<file path="src/rtl/instruction_fetch_unit_pkg.sv">
// Shared definitions for the instruction fetch unit.
// Contents:
//   CPU_WORD_WIDTH - instruction and address width
//   fetch_state_e  - fetch FSM encodings (IDLE=0, REQ=1, DRAIN=2)
//   TRAP_INSTR     - the all-zero trap word; fetch passes it through untouched
//   fetch_in_range - legal-address test against an inclusive upper limit
package instruction_fetch_unit_pkg;

    localparam int unsigned CPU_WORD_WIDTH = 20;

    typedef enum logic [1:0] {
        FETCH_IDLE  = 2'd0,
        FETCH_REQ   = 2'd1,
        FETCH_DRAIN = 2'd2
    } fetch_state_e;

    localparam logic [CPU_WORD_WIDTH-1:0] TRAP_INSTR = '0;

    function automatic logic fetch_in_range(
        input logic [CPU_WORD_WIDTH-1:0] addr,
        input logic [CPU_WORD_WIDTH-1:0] limit
    );
        return addr <= limit;
    endfunction

endpackage

</file>
<file path="src/rtl/instruction_fetch_unit_fetch_timeout_counter.sv">
// Wait-cycle counter for the fetch unit's memory handshake.
// Ports:
//   clk_i     - clock, rising edge
//   rst_ni    - synchronous active-low reset
//   clear_i   - restart the count (held while idle and on redirect)
//   enable_i  - count this cycle (a cycle spent waiting with mem_valid low)
//   expired_o - high in the cycle whose count would reach LIMIT
module fetch_timeout_counter #(
    parameter int unsigned LIMIT = 15
) (
    input  logic clk_i,
    input  logic rst_ni,
    input  logic clear_i,
    input  logic enable_i,
    output logic expired_o
);

    localparam logic [7:0] LAST = 8'(LIMIT - 1);

    logic [7:0] count_q;
    logic [7:0] count_d;

    always_comb begin
        count_d = count_q;
        if (clear_i) begin
            count_d = '0;
        end else if (enable_i) begin
            count_d = count_q + 8'd1;
        end
    end

    always_ff @(posedge clk_i) begin
        if (!rst_ni) begin
            count_q <= '0;
        end else begin
            count_q <= count_d;
        end
    end

    // Flagged one cycle early so the FSM can abort on the very edge at
    // which the count reaches LIMIT; a clear (redirect) restarts the wait.
    assign expired_o = enable_i && !clear_i && (count_q == LAST);

endmodule

</file>
<file path="src/rtl/instruction_fetch_unit.sv">
// Instruction fetch unit: owns the PC, reads one instruction per fetch
// request from instruction memory and hands it to the control unit.
// Ports:
//   clk, reset (sync, active-low)
//   fetch_enable, jump_enable, jump_target, clear_flags - control unit side
//   mem_req, mem_addr, mem_valid, mem_rdata             - memory side
//   instruction, instr_valid, pc, busy                  - fetch results
//   mem_violation_flag, mem_corruption_flag             - sticky error flags
//   dbg_state_o                                         - current FSM state
//
// Memory handshake: mem_req is a registered request that stays high, with
// mem_addr stable, until mem_valid is sampled high on a rising edge; that
// edge completes the transfer and mem_req drops on it. mem_valid is ignored
// whenever mem_req is low.
module instruction_fetch_unit
    import instruction_fetch_unit_pkg::*;
#(
    parameter int unsigned            WORD_WIDTH = CPU_WORD_WIDTH,
    parameter logic [WORD_WIDTH-1:0]  MEM_LIMIT  = 20'h003FF,
    parameter logic [WORD_WIDTH-1:0]  RESET_PC   = '0,
    parameter int unsigned            TIMEOUT    = 15
) (
    input  logic                  clk,
    input  logic                  reset,
    input  logic                  fetch_enable,
    input  logic                  jump_enable,
    input  logic [WORD_WIDTH-1:0] jump_target,
    input  logic                  clear_flags,
    output logic                  mem_req,
    output logic [WORD_WIDTH-1:0] mem_addr,
    input  logic                  mem_valid,
    input  logic [WORD_WIDTH-1:0] mem_rdata,
    output logic [WORD_WIDTH-1:0] instruction,
    output logic                  instr_valid,
    output logic [WORD_WIDTH-1:0] pc,
    output logic                  busy,
    output logic                  mem_violation_flag,
    output logic                  mem_corruption_flag,
    output fetch_state_e          dbg_state_o
);

    localparam logic [WORD_WIDTH-1:0] ONE = {{(WORD_WIDTH-1){1'b0}}, 1'b1};

    fetch_state_e          state_q;
    logic [WORD_WIDTH-1:0] pc_q;
    logic [WORD_WIDTH-1:0] instr_q;
    logic [WORD_WIDTH-1:0] mem_addr_q;
    logic                  mem_req_q;
    logic                  instr_valid_q;
    logic                  busy_q;
    logic                  violation_q;
    logic                  corruption_q;

    logic [WORD_WIDTH-1:0] fetch_addr;
    logic                  wait_clear;
    logic                  wait_enable;
    logic                  wait_expired;

    // A jump in the same IDLE cycle redirects the fetch immediately.
    assign fetch_addr = jump_enable ? jump_target : pc_q;

    // Wait count restarts on entry to REQ (held clear in IDLE) and on entry
    // to DRAIN (redirect while in REQ).
    assign wait_clear  = (state_q == FETCH_IDLE) || ((state_q == FETCH_REQ) && jump_enable);
    assign wait_enable = (state_q != FETCH_IDLE) && !mem_valid;

    fetch_timeout_counter #(
        .LIMIT (TIMEOUT)
    ) u_timeout (
        .clk_i     (clk),
        .rst_ni    (reset),
        .clear_i   (wait_clear),
        .enable_i  (wait_enable),
        .expired_o (wait_expired)
    );

    always_ff @(posedge clk) begin
        if (!reset) begin
            state_q       <= FETCH_IDLE;
            pc_q          <= RESET_PC;
            instr_q       <= TRAP_INSTR;
            mem_addr_q    <= '0;
            mem_req_q     <= 1'b0;
            instr_valid_q <= 1'b0;
            busy_q        <= 1'b0;
            violation_q   <= 1'b0;
            corruption_q  <= 1'b0;
        end else begin
            instr_valid_q <= 1'b0;

            // Flag sets below are written later, so a set in the same cycle wins.
            if (clear_flags) begin
                violation_q  <= 1'b0;
                corruption_q <= 1'b0;
            end

            case (state_q)
                FETCH_IDLE: begin
                    if (jump_enable) begin
                        pc_q <= jump_target;
                    end
                    if (fetch_enable) begin
                        if (!fetch_in_range(fetch_addr, MEM_LIMIT)) begin
                            violation_q <= 1'b1;
                        end else begin
                            state_q    <= FETCH_REQ;
                            mem_req_q  <= 1'b1;
                            busy_q     <= 1'b1;
                            mem_addr_q <= fetch_addr;
                        end
                    end
                end

                FETCH_REQ: begin
                    if (jump_enable) begin
                        pc_q <= jump_target;
                    end
                    if (mem_valid) begin
                        // Response and redirect on the same edge: the
                        // response is stale, so it is dropped.
                        state_q   <= FETCH_IDLE;
                        mem_req_q <= 1'b0;
                        busy_q    <= 1'b0;
                        if (!jump_enable) begin
                            instr_q       <= mem_rdata;
                            instr_valid_q <= 1'b1;
                            pc_q          <= mem_addr_q + ONE;
                        end
                    end else if (wait_expired) begin
                        state_q      <= FETCH_IDLE;
                        mem_req_q    <= 1'b0;
                        busy_q       <= 1'b0;
                        corruption_q <= 1'b1;
                    end else if (jump_enable) begin
                        state_q <= FETCH_DRAIN;
                    end
                end

                FETCH_DRAIN: begin
                    if (jump_enable) begin
                        pc_q <= jump_target;
                    end
                    if (mem_valid) begin
                        state_q   <= FETCH_IDLE;
                        mem_req_q <= 1'b0;
                        busy_q    <= 1'b0;
                    end else if (wait_expired) begin
                        state_q      <= FETCH_IDLE;
                        mem_req_q    <= 1'b0;
                        busy_q       <= 1'b0;
                        corruption_q <= 1'b1;
                    end
                end

                default: begin
                    state_q   <= FETCH_IDLE;
                    mem_req_q <= 1'b0;
                    busy_q    <= 1'b0;
                end
            endcase
        end
    end

    assign mem_req             = mem_req_q;
    assign mem_addr            = mem_addr_q;
    assign instruction         = instr_q;
    assign instr_valid         = instr_valid_q;
    assign pc                  = pc_q;
    assign busy                = busy_q;
    assign mem_violation_flag  = violation_q;
    assign mem_corruption_flag = corruption_q;
    assign dbg_state_o         = state_q;

endmodule

</file>
<file path="config.mk">
export PLATFORM = asap7
export DESIGN_NAME = instruction_fetch_unit
export DESIGN_NICKNAME = d
export VERILOG_FILES = /design/src/rtl/instruction_fetch_unit_pkg.sv /design/src/rtl/instruction_fetch_unit_fetch_timeout_counter.sv /design/src/rtl/instruction_fetch_unit.sv
export SDC_FILE = /design/constraint.sdc
export NUM_CORES = 1
export LEC_CHECK = 0
export BUFFER_PORTS_ARGS = -buffer_cell BUFx2_ASAP7_75t_R
export CAP_MARGIN = 20
export CELL_PAD_IN_SITES_DETAIL_PLACEMENT = 1
export CELL_PAD_IN_SITES_GLOBAL_PLACEMENT = 1
export CORE_MARGIN = 1.2
export CORE_UTILIZATION = 35
export CORNER = BC
export DETAILED_ROUTE_END_ITERATION = 10
export MAX_ROUTING_LAYER = M5
export PLACE_DENSITY = 0.69
export SLEW_MARGIN = 0
export SYNTH_ARGS = -nofsm -noshare
export SYNTH_HDL_FRONTEND = slang
export SYNTH_SLANG_ARGS = --single-unit
export TNS_END_PERCENT = 10
</file>
<file path="constraint.sdc">
# times in ps, capacitances in fF
create_clock -name clk -period 360 [get_ports clk]
set_clock_uncertainty 5 [all_clocks]
set_input_delay 108 -clock clk [delete_from_list [all_inputs] [get_ports clk]]
set_output_delay 108 -clock clk [all_outputs]
set_load 1 [all_outputs]
</file>
==> impl_metrics.env, run 1 <==
export IMPL_dp_hpwl_um=1140
export IMPL_tightestPinTransition_ps=105
export IMPL_hold_class="reg2reg"
export IMPL_rows=46
export IMPL_report_final_setup_viol=0
export IMPL_dieArea_um2=230
export IMPL_cts_setup_buffers=0
export IMPL_criticalPathCategory="reg2out"
export IMPL_core_area_um2=158
export IMPL_clk_pin_slew_ps=19
export IMPL_period_share_pct=76.3
export IMPL_max_freq_mhz=3640
export IMPL_clockRootBuffer="BUFx4"
export IMPL_place_congestion=0.583
export IMPL_min_from="pc[18]"
export IMPL_required_ps=247
export IMPL_synth_avg_cell_area_um2=0.124
export IMPL_netlist_area_um2=57.1
export IMPL_clk_latency_ps=48
export IMPL_wl_per_cell_um=2.33
export IMPL_ys_seq_elements=74
export IMPL_cp_end_kind="primary output"
export IMPL_synth_cell_types=33
export IMPL_drt_iter0_drc=111
export IMPL_ir_worst_vdd_v=0.00210
export IMPL_grt_util_all_layers_pct=10.4
export IMPL_cts_hold_buf=0
export IMPL_ys_seq_area_share_pct=37.8
export IMPL_r2r_slack_ps=126
export IMPL_ctsResizeCount=0
export IMPL_area_growth_pct=18.4
export IMPL_placed_area_um2=65.9
export IMPL_vias=4625
export IMPL_initial_core_util_pct=36.2
export IMPL_powerDensity_nw_per_um2=9180
export IMPL_finalInstanceArea_um2=67.7
export IMPL_outcome="finished clean"
export IMPL_cts_tree="done"
export IMPL_clk_path_buf_depth=2
export IMPL_startpoint_type="flop"
export IMPL_viasPerCell=7.10
export IMPL_grt_overflow_total=0
export IMPL_final_max_slew_viol_count=0
export IMPL_leakage_nw=43.5
export IMPL_reg2regPathDepth=5
export IMPL_yosysWarnings=1
export IMPL_hold_end="pc[18]"
export IMPL_die_width_um=15.2
export IMPL_r2r_end="pc[7]"
export IMPL_maxSlewHeadroom_pct=67.3
export IMPL_max_cap_violations=0
export IMPL_hold_path_cell_count=1
export IMPL_fin_setup_tns_ps=0
export IMPL_grt_pass1_wl_um=2340
export IMPL_final_layout_size_suffix_gt1_share_pct=46.0
export IMPL_grt_max_degree=38
export IMPL_synth_cells=459
export IMPL_num_antenna_cells=0
export IMPL_final_common_cell="BUFx2"
export IMPL_syn_num_nets=505
export IMPL_reg2reg_from="dbg_state_o[1]"
export IMPL_portBuffers=112
export IMPL_drc=0
export IMPL_crit_path_max_fanout=9
export IMPL_h_tree_depth=3
export IMPL_ios=113
export IMPL_grt_pass1_vias=4506
export IMPL_cts_inserted_buffers=9
export IMPL_fp_dieH_um=15.2
export IMPL_ant_nets=0
export IMPL_cts_sinks=74
export IMPL_drtPass1Iterations=4
export IMPL_arrival_ps=162
export IMPL_final_cell_mix="BUFx2, DFFHQNx1, INVx1"
export IMPL_power_total_mw=0.621
export IMPL_hold_viol_final=0
export IMPL_finalCriticalPeriod_ps=275
export IMPL_wl_um=1520
export IMPL_rsz0062_at_grt="no"
export IMPL_nets=601
[report_power, final]
part | internal, mW | switching (mW)
logic | 0.0401 | 0.0373
registers | 0.316 | 0.00452
clock network | 0.112 | 0.111
[routing by layer]
metal  wire, µm  vias up  share of wire [%]  track usage, %
M1            -     1789                  -               -
M2          616     2486                 41            18.2
M3          676      277                 44            14.9
M4          139       73                9.1            2.99
M5           88        0                5.8            3.35
M6            0        0                  0               -
M7            0        -                  0               -
[flip-flops by register name, summed over array words and instances (netlist names)]
| signal | flops |
|---|---|
| busy | 1 |
| dbg_state_o | 2 |
| instr_valid | 1 |
| instruction | 20 |
| mem_addr | 20 |
| mem_corruption_flag | 1 |
| mem_violation_flag | 1 |
| pc | 20 |
| u_timeout.count_q | 8 |
[synth_stat cells]
cell,instances,share of area [%]
INVx2,6,0.61
AO22x1,2,0.46
AO222x2,1,0.31
OA21x2,19,3.4
AND3x1,23,3.5
OR3x2,2,0.36
OA211x2,44,9.0
XOR2x2,4,1.1
BUFx2,30,3.8
NOR2x1,12,1.8
AND2x2,23,3.5
NAND2x1,16,2.5
AND4x1,2,0.36
XNOR2x2,8,2.2
AOI21x1,3,0.61
INVx1,63,4.8
BUFx3,2,0.31
AO221x1,12,3.1
OR3x1,16,2.5
AO32x1,4,0.82
OR2x2,12,1.8
OA221x2,1,0.41
NOR3x1,2,0.56
OAI22x1,4,1.0
OAI21x1,10,2.0
AO211x2,1,0.41
OR4x1,8,1.4
OA31x2,2,0.77
AO21x1,44,6.7
AND5x1,1,0.20
BUFx6f,2,0.51
DFFHQNx1,74,38
OR5x1,6,1.2
[worst max-delay path: stages, from the launching register on]
cell and delay [ps]:
DFFHQNx1 65, INVx2 26, BUFx2 22
[cells by family after synthesis]
family	share of synthesized area, %
compound gates	29.0
simple gates	19.8
buf+inv	10.1
flops	37.8
xor+xnor	3.37
[how the worst max path moves through the flow]
stage                        start              to  slack [ps]  cells past startpoint
finish              dbg_state_o[0]  dbg_state_o[0]          85                      2
global route        dbg_state_o[0]  dbg_state_o[0]          77                      2
CTS                 dbg_state_o[0]  dbg_state_o[0]          84                      2
detailed placement     jump_enable            busy          35                      6
global placement       jump_enable     mem_addr[5]          40                      6
floorplan              jump_enable     mem_addr[5]          92                      7
[layout make-up]
class | count | area [µm²]
fill | 1053 | 90.0
multi-input combinational | 282 | 29.8
sequential | 74 | 21.6
timing repair buffer | 119 | 8.78
inverter | 69 | 3.11
tap | 92 | 2.68
clock buffer | 14 | 1.65
clock inverter | 1 | 0.0729
[metrics by stage]
stage	setup WS, ps	cells	hold slack [ps]	util, %
final	85.4	651	35.7	42.9
after global routing	77.2	651	36.8	42.9
after CTS	84.0	651	35.5	42.9
after detailed placement	34.8	636	35.3	41.8
after global placement	39.6	636	34.8	41.8
after floorplan	91.9	459	33.7	-
Power figures use the tool's default switching activity.
==> run 2, diff against run 1 <==
--- a/config.mk
+++ b/config.mk
@@ -14,7 +14,7 @@
 export CORNER = BC
 export DETAILED_ROUTE_END_ITERATION = 10
 export MAX_ROUTING_LAYER = M5
-export PLACE_DENSITY = 0.69
+export PLACE_DENSITY = 0.72
 export SLEW_MARGIN = 0
 export SYNTH_ARGS = -nofsm -noshare
 export SYNTH_HDL_FRONTEND = slang
==> constraint.sdc (replaced) <==
# times in ps, capacitances in fF
create_clock -name clk -period 235 [get_ports clk]
set_clock_uncertainty 5 [all_clocks]
set_input_delay 70.5 -clock clk [delete_from_list [all_inputs] [get_ports clk]]
set_output_delay 70.5 -clock clk [all_outputs]
set_load 1 [all_outputs]
==> run 2 against run 1 <==
Effect of this change: routed wire length rose by 2.4%; register-to-register slack got worse by 100 ps; clock-buffer cell count did not move; first-iteration DRC count rose by 2.7%; via count rose by 2.7%; sequential share of layout area fell by 1.2 points; power rose by 64%; non-clock buffer count rose by 23; global-route usage rose by 0.20 points; worst setup slack got worse by 74 ps; die area did not move; core utilization rose by 1.7 points.
==> impl_metrics.env, run 2 (synthesized netlist as in run 1, its figures left out) <==
export IMPL_place_congestion=0.572
export IMPL_criticalPathCategory="reg2out"
export IMPL_grt_overflow_total=0
export IMPL_report_final_setup_viol=0
export IMPL_hold_path_cell_count=2
export IMPL_clockRootBuffer="BUFx4"
export IMPL_p_int_mw=0.775
export IMPL_final_common_cell="BUFx2"
export IMPL_drt_iter0_drc=114
export IMPL_num_antenna_cells=0
export IMPL_hold_class="in2reg"
export IMPL_tightestPinTransition_ps=62.4
export IMPL_leakage_nw=47.0
export IMPL_cts_hold_buf=0
export IMPL_finalCriticalPeriod_ps=224
export IMPL_dp_cells=657
export IMPL_period_share_pct=95.2
export IMPL_clk_pin_slew_ps=19
export IMPL_min_from="mem_rdata[13]"
export IMPL_final_layout_size_suffix_gt1_share_pct=48.4
export IMPL_seq_area_um2=21.6
export IMPL_outcome="finished clean"
export IMPL_multi_input_area_um2=29.8
export IMPL_grt_max_degree=27
export IMPL_ios=113
export IMPL_finalInstanceArea_um2=70.3
export IMPL_maxSlewHeadroom_pct=80.5
export IMPL_dp_hpwl_um=1200
export IMPL_fp_dieH_um=15.2
export IMPL_ir_worst_vdd_v=0.00391
export IMPL_fillers=1082
export IMPL_clk_latency_ps=48
export IMPL_rows=46
export IMPL_m2_length_um=624
export IMPL_clk_path_buf_depth=2
export IMPL_cts_sinks=74
export IMPL_cts_inserted_buffers=9
export IMPL_instances_no_fill=675
export IMPL_dr_wl_m3_um=736
export IMPL_wl_per_cell_um=2.31
export IMPL_swShare_pct=23.9
export IMPL_vias=4748
export IMPL_startpoint_type="flop"
export IMPL_drc=0
export IMPL_grt_util_all_layers_pct=10.7
export IMPL_grt_pass1_wl_um=2360
export IMPL_drtPass1Iterations=5
export IMPL_final_cell_mix="BUFx2, DFFHQNx1, INVx1"
export IMPL_cts_tree="done"
export IMPL_max_freq_mhz=4470
export IMPL_wl_m4_um=113
export IMPL_ant_nets=0
export IMPL_rsz0062_at_grt="no"
export IMPL_crit_path_max_fanout=7
export IMPL_viasPerCell=7.03
export IMPL_placed_area_um2=67.9
export IMPL_portBuffers=112
export IMPL_final_max_slew_viol_count=0
export IMPL_initial_core_util_pct=36.2
export IMPL_h_tree_depth=3
export IMPL_dieArea_um2=230
export IMPL_clockPowerShare_pct=39.5
export IMPL_wl_um=1560
export IMPL_cp_end_kind="primary output"
export IMPL_reg2regPathDepth=5
export IMPL_grt_pass1_vias=4631
export IMPL_core_area_um2=158
export IMPL_nets=624
export IMPL_powerDensity_nw_per_um2=14500
export IMPL_max_cap_violations=0
export IMPL_fin_setup_tns_ps=0
export IMPL_die_width_um=15.2
export IMPL_arrival_ps=148
export IMPL_fin_util_pct=44.6
export IMPL_area_growth_pct=23.0
export IMPL_reg2reg_from="dbg_state_o[1]"
export IMPL_hold_end="instruction[13]"
export IMPL_pwr_share_comb_pct=12.3
export IMPL_p_switching_mw=0.243
export IMPL_r2r_end="mem_addr[1]"
export IMPL_required_ps=160
export IMPL_r2r_slack_ps=22
export IMPL_power_total_mw=1.02
export IMPL_seqPwrFrac_pct=48.1
export IMPL_hold_viol_final=0
-- run 2: per-layer routing --
layer / vias up / track usage [%] / share of wire, %
M2: 2569 / 17.8 / 40
M6: 0 / - / 0
M7: - / - / 0
M4: 80 / 2.35 / 7.3
M1: 1836 / - / -
M5: 0 / 3.65 / 5.3
M3: 263 / 16.2 / 47
-- run 2: layout make-up --
cell class,instances,share of cell area [%]
repair buffers,142,15.6
multi-input cells,282,42.4
flip-flops and latches,74,30.7
well taps,92,3.82
clock inverters,2,0.207
inverters,69,4.42
clock buffers,14,2.86
-- run 2: worst max-delay path: stages (launching register included) --
cell and delay [ps]:
DFFHQNx1 55, BUFx3 24, INVx1 7, BUFx2 14
-- run 2: what timing repair did --
action	4_1_cts	5_1_grt
endpoints found under the setup margin	1	1
gates resized for setup	1	0
setup buffers	0	2
-- run 2: worst max-delay path by stage --
stage	start	to	cells past startpoint
6_report	dbg_state_o[1]	dbg_state_o[1]	3
5_1_grt	dbg_state_o[1]	dbg_state_o[1]	3
4_1_cts	dbg_state_o[0]	dbg_state_o[0]	2
3_5_place_dp	jump_enable	mem_addr[5]	7
3_3_place_gp	jump_enable	mem_addr[5]	7
2_1_floorplan	jump_enable	mem_addr[5]	7
-- run 2: through the flow --
| stage | setup WS (ps) | hold slack (ps) |
|---|---|---|
| floorplan | 4.40 | 33.7 |
| global placement | -7.61 | 34.9 |
| detailed placement | -13.1 | 35.5 |
| CTS | 2.90 | 33.9 |
| global route | 2.12 | 32.5 |
| finish | 11.2 | 35.3 |
-- run 2: power by group through the flow --
stage,combinational [mW],sequential (mW),clock (mW)
2_1_floorplan,0.0823,0.508,0
3_5_place_dp,0.126,0.508,0
6_report,0.126,0.490,0.403
3_3_place_gp,0.124,0.508,0
4_1_cts,0.126,0.491,0.407
5_1_grt,0.132,0.490,0.423
==> run 3, diff against run 2 <==
==> constraint.sdc (replaced) <==
# times in ps, capacitances in fF
create_clock -name clk -period 235 [get_ports clk]
set_clock_uncertainty 5 [all_clocks]
set_input_delay 58.75 -clock clk [delete_from_list [all_inputs] [get_ports clk]]
set_output_delay 58.75 -clock clk [all_outputs]
set_load 1 [all_outputs]
==> run 3 against run 2 <==
Effect of this change: worst setup slack lost 2.8 ps; sequential share of layout area is 0.39 points higher; power is 4.2% lower; core utilization fell by 0.58 points; global-route usage is essentially flat; clock-buffer cell count grew 1; die area unchanged; critical path type unchanged; critical endpoint is now dbg_state_o[0]; largest cell class unchanged; largest power group unchanged.
==> impl_metrics.env, run 3 (synthesized netlist as in run 1, its figures left out) <==
export IMPL_fillers=1061
export IMPL_drc=0
export IMPL_dieArea_um2=230
export IMPL_period_share_pct=96.4
export IMPL_rsz0062_at_grt="no"
export IMPL_placed_area_um2=67.5
export IMPL_portBuffers=112
export IMPL_drtPass1Iterations=4
export IMPL_powerDensity_nw_per_um2=14100
export IMPL_rows=46
export IMPL_ctsResizeCount=0
export IMPL_criticalPathCategory="reg2out"
export IMPL_finalInstanceArea_um2=69.4
export IMPL_hold_viol_final=0
export IMPL_r2r_slack_ps=21
export IMPL_clockPowerShare_pct=37.1
export IMPL_finalCriticalPeriod_ps=227
export IMPL_tightestPinTransition_ps=75.0
export IMPL_final_common_cell="BUFx2"
export IMPL_crit_path_frequent_cell="BUFx3"
export IMPL_nets=618
export IMPL_arrival_ps=163
export IMPL_initial_core_util_pct=36.2
export IMPL_crit_path_max_fanout=7
export IMPL_max_stage_delay_ps=46
export IMPL_fp_dieH_um=15.2
export IMPL_seqPwrFrac_pct=50.3
export IMPL_startpoint="dbg_state_o[0]"
export IMPL_cp_endpoint="dbg_state_o[0]"
export IMPL_num_antenna_cells=0
export IMPL_grt_max_degree=23
export IMPL_final_max_slew_viol_count=0
export IMPL_wl_per_cell_um=2.29
export IMPL_h_tree_depth=3
export IMPL_cts_inserted_buffers=9
export IMPL_cts_hold_buf=0
export IMPL_ios=113
export IMPL_clk_path_buf_depth=2
export IMPL_final_cell_mix="BUFx2, DFFHQNx1, INVx1"
export IMPL_area_growth_pct=21.4
export IMPL_ant_nets=0
export IMPL_dp_cells=653
export IMPL_cts_setup_buffers=0
export IMPL_grt_pass1_vias=4556
export IMPL_grt_pass1_wl_um=2340
export IMPL_grt_util_all_layers_pct=10.6
export IMPL_startpoint_type="flop"
export IMPL_final_layout_size_suffix_gt1_share_pct=47.6
export IMPL_dp_hpwl_um=1200
export IMPL_cts_sinks=74
export IMPL_r2r_end="mem_addr[6]"
export IMPL_cp_end_kind="primary output"
export IMPL_vias=4668
export IMPL_p_switching_mw=0.233
export IMPL_crit_chain="BUFx3, INVx2, BUFx3, BUFx2"
export IMPL_viasPerCell=6.99
export IMPL_pwr_share_comb_pct=12.6
export IMPL_core_area_um2=158
export IMPL_place_congestion=0.587
export IMPL_outcome="finished clean"
export IMPL_power_total_mw=0.976
export IMPL_wl_um=1530
export IMPL_max_freq_mhz=4410
export IMPL_p_int_mw=0.742
export IMPL_required_ps=171
export IMPL_hold_class="in2reg"
export IMPL_leakage_nw=45.9
export IMPL_reg2regPathDepth=5
export IMPL_clk_pin_slew_ps=17
export IMPL_report_final_setup_viol=0
export IMPL_clockRootBuffer="BUFx4"
export IMPL_reg2reg_from="dbg_state_o[1]"
export IMPL_cpMaxStageDelayCell="DFFHQNx1"
export IMPL_instances_no_fill=668
export IMPL_ir_worst_vdd_v=0.00441
export IMPL_max_cap_violations=0
export IMPL_maxSlewHeadroom_pct=76.6
export IMPL_hold_ws_ps=23.6
export IMPL_fin_util_pct=44.0
export IMPL_clk_latency_ps=48
export IMPL_cts_tree="done"
export IMPL_grt_overflow_total=0
export IMPL_die_width_um=15.2
export IMPL_swShare_pct=23.9
export IMPL_drt_iter0_drc=116
==> run 3: routing by layer <==
layer	track usage [%]	wire length, µm	up-vias	part of all wire, %
M1	-	-	1823	-
M2	18.2	626	2517	41
M3	15.4	697	247	46
M4	2.20	103	81	6.7
M5	4.19	100	0	6.5
M6	-	0	0	0
M7	-	0	-	0
==> run 3: final cells by class <==
type                            count  area (µm²)  share of cell area, %
Tap cell                           92        2.68                   3.87
Multi-Input combinational cell    282        29.8                   42.9
Timing Repair Buffer              136        10.3                   14.9
Clock buffer                       15        1.90                   2.73
Sequential cell                    74        21.6                   31.1
Inverter                           69        3.11                   4.48
==> run 3: critical path, delay by kind of cell, from the launching register on <==
family	cells	cell delay [ps]
buffers and inverters	4	67
flip-flops	1	46
==> run 3: how the worst min path moves through the flow <==
| stage | slack (ps) | start | depth (start not counted) | end |
|---|---|---|---|---|
| after global routing | 21 | mem_rdata[3] | 2 | instruction[3] |
| after global placement | 35 | pc[18] | 1 | pc[18] |
| final | 24 | clear_flags | 3 | mem_corruption_flag |
| after CTS | 22 | clear_flags | 3 | mem_corruption_flag |
| after detailed placement | 35 | pc[18] | 1 | pc[18] |
| after floorplan | 34 | pc[18] | 1 | pc[18] |
==> run 3: power by group through the flow <==
| stage | Clock (mW) | Sequential, mW | Combinational, mW |
|---|---|---|---|
| finish | 0.362 | 0.491 | 0.122 |
| floorplan | 0 | 0.508 | 0.0823 |
| detailed placement | 0 | 0.508 | 0.123 |
| global placement | 0 | 0.508 | 0.122 |
| global route | 0.382 | 0.491 | 0.128 |
| CTS | 0.367 | 0.491 | 0.123 |
==> run 3: per-stage QoR <==
step | setup TNS (ps) | worst slack (ps)
after floorplan | 0 | 16.1
after global placement | 0 | 2.07
after detailed placement | -4.83 | -1.10
after CTS | 0 | 7.38
after global routing | 0 | 1.30
final | 0 | 8.45
